--- config.mk ---
export PLATFORM = ihp-sg13g2
export DESIGN_NAME = display_scan_mux
export DESIGN_NICKNAME = d
export VERILOG_FILES = /design/src/rtl/display_scan_mux.sv
export SDC_FILE = /design/constraint.sdc
export NUM_CORES = 1
export LEC_CHECK = 0
export BUFFER_PORTS_ARGS = -buffer_cell sg13g2_buf_4
export CAP_MARGIN = 20
export CORE_MARGIN = 24
export CORE_UTILIZATION = 30
export DETAILED_ROUTE_END_ITERATION = 8
export GPL_TIMING_DRIVEN = 0
export HOLD_SLACK_MARGIN = 0.05
export PLACE_DENSITY = 0.45
export SYNTH_ARGS = -nofsm -noshare
export SYNTH_HDL_FRONTEND = slang
export SYNTH_SLANG_ARGS = --single-unit
export TNS_END_PERCENT = 5
--- constraint.sdc ---
create_clock -name clk -period 1.6 [get_ports clk]
set_clock_uncertainty 0.05 [all_clocks]
set_input_delay 0 -clock clk [delete_from_list [all_inputs] [get_ports clk]]
set_output_delay 0 -clock clk [all_outputs]
set_load 0.005 [all_outputs]
--- src/rtl/display_scan_mux.sv ---
// Multiplexed four-digit 7-segment scanner with per-slot anti-ghost blanking.
// Optional build macro LEADING_ZERO_BLANK_EN suppresses leading-zero digits.
module display_scan_mux #(
    parameter int REFRESH_DIV  = 1000,
    parameter int BLANK_CYCLES = 8
) (
    input  logic        clk,
    input  logic        rst_n,
    input  logic        en,
    input  logic        load,
    input  logic [15:0] value,
    input  logic [3:0]  dp_in,
    output logic [3:0]  nib,
    output logic [3:0]  an_n,
    output logic        dp_n,
    output logic [1:0]  digit_idx,
    output logic        frame_done
);

    localparam int CW = $clog2(REFRESH_DIV);
    localparam logic [CW-1:0] LAST = CW'(REFRESH_DIV - 1);
    localparam logic [CW-1:0] BEND = CW'(BLANK_CYCLES);

    typedef enum logic {
        ST_BLANK,
        ST_ON
    } state_t;

    state_t      state, state_nx;
    logic [CW-1:0] cnt, cnt_nx;
    logic [1:0]  idx_nx;
    logic        wrap, boundary, xfer;

    logic [15:0] active, act_nx, pending, pend_nx;
    logic [3:0]  dp_act, dpa_nx, dp_pend, dpp_nx;
    logic        pend_flag, flag_nx;

    logic [3:0]  nib_nx, an_nx, digit_on, lz_mask;
    logic        dp_nx;

    // Slot counter, digit index and FSM state register
    always_ff @(posedge clk or negedge rst_n) begin
        if (!rst_n) begin
            cnt       <= '0;
            digit_idx <= 2'd0;
            state     <= ST_BLANK;
        end else begin
            cnt       <= cnt_nx;
            digit_idx <= idx_nx;
            state     <= state_nx;
        end
    end

    // Next slot position; BLANK covers the first BLANK_CYCLES counts
    always_comb begin
        cnt_nx   = cnt;
        idx_nx   = digit_idx;
        wrap     = (cnt == LAST);
        boundary = en && wrap && (digit_idx == 2'd3);
        if (!en) begin
            cnt_nx = '0;
            idx_nx = 2'd0;
        end else if (wrap) begin
            cnt_nx = '0;
            idx_nx = digit_idx + 2'd1;
        end else begin
            cnt_nx = cnt + 1'b1;
        end
        state_nx = (en && cnt_nx >= BEND) ? ST_ON : ST_BLANK;
    end

    // Pending/active registers; active only changes at a frame edge or while dark
    always_comb begin
        act_nx  = active;
        dpa_nx  = dp_act;
        pend_nx = pending;
        dpp_nx  = dp_pend;
        flag_nx = pend_flag;
        xfer    = boundary || !en;
        if (load) begin
            pend_nx = value;
            dpp_nx  = dp_in;
        end
        if (xfer) begin
            if (load) begin
                act_nx  = value;
                dpa_nx  = dp_in;
                flag_nx = 1'b0;
            end else if (pend_flag) begin
                act_nx  = pending;
                dpa_nx  = dp_pend;
                flag_nx = 1'b0;
            end
        end else if (load) begin
            flag_nx = 1'b1;
        end
    end

    // Data register update
    always_ff @(posedge clk or negedge rst_n) begin
        if (!rst_n) begin
            active    <= '0;
            dp_act    <= '0;
            pending   <= '0;
            dp_pend   <= '0;
            pend_flag <= 1'b0;
        end else begin
            active    <= act_nx;
            dp_act    <= dpa_nx;
            pending   <= pend_nx;
            dp_pend   <= dpp_nx;
            pend_flag <= flag_nx;
        end
    end

    // Output values computed from next state so registers align with digit_idx
    always_comb begin
`ifdef LEADING_ZERO_BLANK_EN
        lz_mask[0] = 1'b0;
        lz_mask[1] = (act_nx[15:4] == 12'h0) && !dpa_nx[1];
        lz_mask[2] = (act_nx[15:8] == 8'h0) && !dpa_nx[2];
        lz_mask[3] = (act_nx[15:12] == 4'h0) && !dpa_nx[3];
`else
        lz_mask = 4'h0;
`endif
        nib_nx   = act_nx[{idx_nx, 2'b00} +: 4];
        digit_on = (4'b0001 << idx_nx) & ~lz_mask;
        an_nx    = 4'hF;
        dp_nx    = 1'b1;
        if (state_nx == ST_ON) begin
            an_nx = ~digit_on;
            dp_nx = ~dpa_nx[idx_nx];
        end
    end

    // Registered outputs
    always_ff @(posedge clk or negedge rst_n) begin
        if (!rst_n) begin
            nib        <= 4'h0;
            an_n       <= 4'hF;
            dp_n       <= 1'b1;
            frame_done <= 1'b0;
        end else begin
            nib        <= nib_nx;
            an_n       <= an_nx;
            dp_n       <= dp_nx;
            frame_done <= boundary;
        end
    end

endmodule
# Yosys cells after proc, flatten, opt, wreduce, memory -nomap -nowiden
# Index checks and enable logic that the tools add are counted.
dict set report classes {
  n_addsub 2
  magnitude_cmp 2
  eq_ne 2
  shift 2
  mux 17
  bitwise 2
  n_reduce_logical 6
}
# op n
set ops {}
lappend ops {{2-to-1 mux 16 bit} 3}
lappend ops {{2-to-1 mux 10 bit} 2}
lappend ops {{2-to-1 mux 4 bit} 4}
lappend ops {{indexed part select 16 x 5 -> 4 bit} 1}
lappend ops {{adder 10 x 1 -> 10 bit, second input constant} 1}
lappend ops {{equality test 10 bit, second input constant} 1}
lappend ops {{greater-or-equal comparator 10 x 4 -> 1 bit, second input constant} 1}
lappend ops {{2-to-1 mux 1 bit} 5}
lappend ops {{2-to-1 mux 2 bit} 2}
lappend ops {{NOT 4 bit} 1}
lappend ops {{left shift 1 x 2 -> 4 bit, first input constant} 1}
lappend ops {{logical AND 1 bit} 3}
lappend ops {{less-than comparator 2 x 3 -> 1 bit, second input constant} 1}
lappend ops {{adder 2 x 1 -> 2 bit, second input constant} 1}
lappend ops {{binary-select mux 1 bit (select 2 bit)} 1}
lappend ops {{equality test 2 bit, second input constant} 1}
lappend ops {{nonzero test 2 bit} 1}
lappend ops {{zero test 1 bit} 1}
lappend ops {{logical OR 1 bit} 1}
lappend ops {{NOT 1 bit} 1}
dict set report totals {
  regBits 63
  elab_cells 44
}

# Logic depth before layout (Yosys ltp)
dict set report logic_depth {
  word_depth 9
  depth_mapped 9
  depth_no_buf 6
}

# Least setup slack after synthesis
# OpenSTA, ideal clock, no wires.
dict set report synth_timing {
  path_type {reg2reg}
  from {register cnt[0]}
  to {register nib[0]}
  setup_time_ns 0.121
  arrival_ns 1.068
  slack_ns 0.361
  path_stages_with_launch 8
  period_less_slack_ns 1.239
  path_cell_list {dfrbpq_1 nand3_1 buf_4 nor4_2 or3_1 nand3_1 a22oi_1 nand2_1}
}
dict set report synth_between {
  elab_chain_len 6
}
# item line
set synth_lines {}
lappend synth_lines {{start, declared} 30} ;# logic [CW-1:0] cnt, cnt_nx;
lappend synth_lines {{start signal, assigned} 48} ;# cnt <= cnt_nx;
lappend synth_lines {{equality test 10 bit *} 58} ;# wrap = (cnt == LAST);
lappend synth_lines {{logical AND 1 bit (2 in series)} 59} ;# boundary = en && wrap && (digit_idx == 2'd3);
lappend synth_lines {{logical OR 1 bit} 79} ;# xfer = boundary || !en;
lappend synth_lines {{2-to-1 mux 16 bit} 84} ;# if (xfer) begin
lappend synth_lines {{indexed part select 16 x 5 -> 4 bit *} 126} ;# nib_nx = act_nx[{idx_nx, 2'b00} +: 4];
lappend synth_lines {{via nib_nx[0]} 38} ;# logic [3:0] nib_nx, an_nx, digit_on, lz_mask;
lappend synth_lines {{end signal, assigned} 144} ;# nib <= nib_nx;
lappend synth_lines {{end, declared} 13} ;# output logic [3:0] nib,
# Mark *: on every way through the listed nets, which the timed path passes. The rest lies on a longest branch.
# A chain may end at the register's enable or synchronous reset.

# Final worst setup path
dict set report layout_timing {
  from {register cnt[5]}
  to {register active[6]}
}
dict set report layout_between {
  elab_chain_len 5
}
# item line
set layout_lines {}
lappend layout_lines {{equality test 10 bit} 58}
lappend layout_lines {{logical AND 1 bit (2 in series)} 59}
lappend layout_lines {{logical OR 1 bit} 79}
lappend layout_lines {{2-to-1 mux 16 bit} 84}
lappend layout_lines {{via act_nx[6]} 34} ;# logic [15:0] active, act_nx, pending, pend_nx;
lappend layout_lines {{end signal, assigned} 108} ;# active <= act_nx;
lappend layout_lines {{end, declared} 34}
# The timed path passes the listed nets, and every way through them passes these cells.

==> results.toml <==
[route]
drtIter0Drc = 39
metal2Wirelength_um = 4449
avgRoutedWirePerCell_um = 28.06
drc = 0
routed_wl_um = 8671
metal4WireLength_um = 24
postRouteAntennaNets = 0
dr.pass1.iters = 4
via_count = 1830
wl_metal3_um = 4197
top_layer = "Metal4"
routed_via_density = 5.922

[cts]
cts_root_buf = "buf_4"
clock_sinks = 63
tritoncts = "built"
cts_max_level = 4
cts_buffer_depth = 2
clk_pin_slew_ps = 30
numCtsBuffers = 17
clk_latency_ps = 330

[hold_path]
hold_class = "in -> reg"
hold_path_depth = 4

[synth]
synth_fp_nets = 238
ys.flop_type = "dfrbpq_1"
ys_seq_elements = 63
synth.area.top_cells = "dfrbpq_1 (61%), mux2_1 (11%), mux2_2 (4.4%)"
netlist_area_um2 = 5037
netlist.area_leader.share_pct = 61.28
syn_inst = 214
synth.largest_area_cell = "dfrbpq_1"
ys_warn_count = 1
avgSynthCellArea_um2 = 23.54
ys_seq_area_share_pct = 61.28
yosys.cell_types.count = 33

[setup_path]
cp-end-kind = "register"
criticalPathCategory = "reg -> reg"
arrival_ps = 1650
critical_path_required_ps = 1760
start_kind = "register"
crit_fanout = 8
ff2ff_path_depth = 9

[die]
io_pins = 36
core_um2 = 16110
die_w_um = 177.6
start_util_pct = 31.27
die_h_um = 177.6
core.rowCount = 33
die_area_um2 = 31530
tap-cell-count = 0

[power_and_ir_drop]
leakagePower_uw = 0.6554
p_comb_share_pct = 8.5
power_density_nw_per_um2 = 597.6
switchingPower_uw = 585.3
cellInternalPower_uw = 3283
clockPowerShare_pct = 30.5
seqPwrFrac_pct = 60.9
swShare_pct = 15.13
ir_drop_mv = 4.899

[timing]
setup_slack_ps = 109.7
slew_violations = 0
max_freq_mhz = 671.0
relSlewSlack_pct = 87.63
tightest_slew_ps = 310.1
fin_setup_tns_ps = 0
post-route-min-period_ps = 1490
fin_crit_sh_pct = 93.14
drv_fanout = 1
setup_viol = 0
rsz0062_at_grt = "false"
hold_viol_final = 0

[finish]
layout.nets = 334
layout.cells.non_filler = 309
n_antenna_cell = 0
drive_gt1_share_pct = 25.89
final_area_um2 = 6476
synthToLayoutAreaGrowth_pct = 28.57

[outcome]
violations = "max-fanout violations"
outcome = "finished with violations"

[global_route]
grt_usage_pct = 4.053
grt_max_degree = 17
gr-total-overflow = 0
grt_first_pass_wirelength_um = 13560
antenna_found_initial = 0
grt_pass1_vias = 2097

[flow_run]
drv_cap = 0

[placed_design]
io_buffer_count = 35
post_dp_cell_area_um2 = 5661
dp_slack_ps = -179.3
dp.cells = 265
gp_congestion = 0.4946
dp_hpwl_um = 6416
state kept, by name, summed over array words and instances (netlist names), 2 cells and up:
signal / cells
digit_idx: 2
active: 16
nib: 4
dp_pend: 4
pending: 16
an_n: 4
dp_act: 4
cnt: 10
repair_timing:
action	4_1_cts	5_1_grt
pin swaps	0	2
endpoints found under the setup margin	10	17
setup buffers	0	3
endpoints found under the hold margin	67	0
hold buffers	23	0
gates resized for setup	3	3
layer usage:
metal   up-vias  global-route usage (%)
Metal5        -                       0
Metal4        0                       0
Metal3       15                   6.940
Metal2      835                   9.536
Metal1      980                       -
through the flow:
stage	utilization (%)	power, uW	hold WS, ps
after floorplan	-	2541	40.47
after global placement	34.43	2659	142.4
after detailed placement	35.15	2671	141.7
after CTS	40.00	3901	169.2
after global routing	40.21	4000	168.3
final	40.21	3869	182.6
cells in the mapped netlist, types with 3 or more instances:
cell and instances:
xnor2_1 6, buf_1 3, dfrbpq_1 63, and2_1 3, nand2b_1 3, mux2_2 11
mux2_1 31, inv_1 9, mux4_1 4, nand2_1 18, nor3_1 3, nand3_1 5
xor2_1 5, nor2b_1 3, a22oi_1 8, nor2_1 17
kinds of logic (layout without fill, tap and decap cells):
family / count (synthesis) / count (layout) / synth area share (%)
compound gates: 12 / 12 / 2.552
xor+xnor: 11 / 11 / 3.170
buf+inv: 17 / 112 / 2.774
flops: 63 / 63 / 61.28
mux: 46 / 46 / 18.55
simple gates: 65 / 65 / 11.67
power by group through the flow:
stage               Sequential [uW]  Combinational [uW]  Clock [uW]
floorplan                      2370                 175           0
CTS                            2360                 336        1210
detailed placement             2370                 296           0
global placement               2370                 286           0
global route                   2370                 363        1270
finish                         2360                 331        1180
worst max-delay path, stage by stage, from the launching register on:
cell and delay, ps:
dfrbpq_1 240, nand3_1 190, nor2_1 130, a22oi_1 90, buf_4 130, buf_8 90
buf_4 100, buf_2 110, buf_4 110, mux2_1 140
layout make-up:
type | count | area [um2]
Clock buffer | 17 | 391.9
Multi-Input combinational cell | 134 | 1814
Buffer | 7 | 83.46
Clock inverter | 1 | 5.443
Inverter | 10 | 56.25
Sequential cell | 63 | 3088
Fill cell | 943 | 9631
Timing Repair Buffer | 77 | 1036
path summary, 6_finish.rpt:
path | startpoint | end | slack, ps
min in group asynchronous | rst_n | pending[7] | 320
worst min register to register | cnt[0] | cnt[0] | 240
worst max-delay path | cnt[5] | active[6] | 110
worst min-delay path | en | cnt[1] | 180
worst max register to register | cnt[5] | active[6] | 110
max in group asynchronous | rst_n | pending[14] | 630
cell usage in the layout (no fill, tap or decap), types with 2 or more instances in the layout:
master / Yosys / routed
mux4_1: 4 / 4
nand2b_1: 3 / 3
nand3_1: 5 / 5
a21oi_1: 2 / 2
nor2_1: 17 / 17
nand2b_2: 2 / 2
mux2_2: 11 / 11
dfrbpq_1: 63 / 62
and2_1: 3 / 3
buf_1: 3 / 20
xor2_1: 5 / 5
nor3_1: 3 / 3
a22oi_1: 8 / 8
dlygate4sd3_1: 0 / 23
inv_1: 9 / 10
buf_8: 1 / 17
nor2_2: 2 / 2
mux2_1: 31 / 31
nand2_1: 18 / 17
xnor2_1: 6 / 6
buf_4: 2 / 40
nor4_2: 2 / 2
nor2b_1: 3 / 3
(Power assumes the default switching activity.)
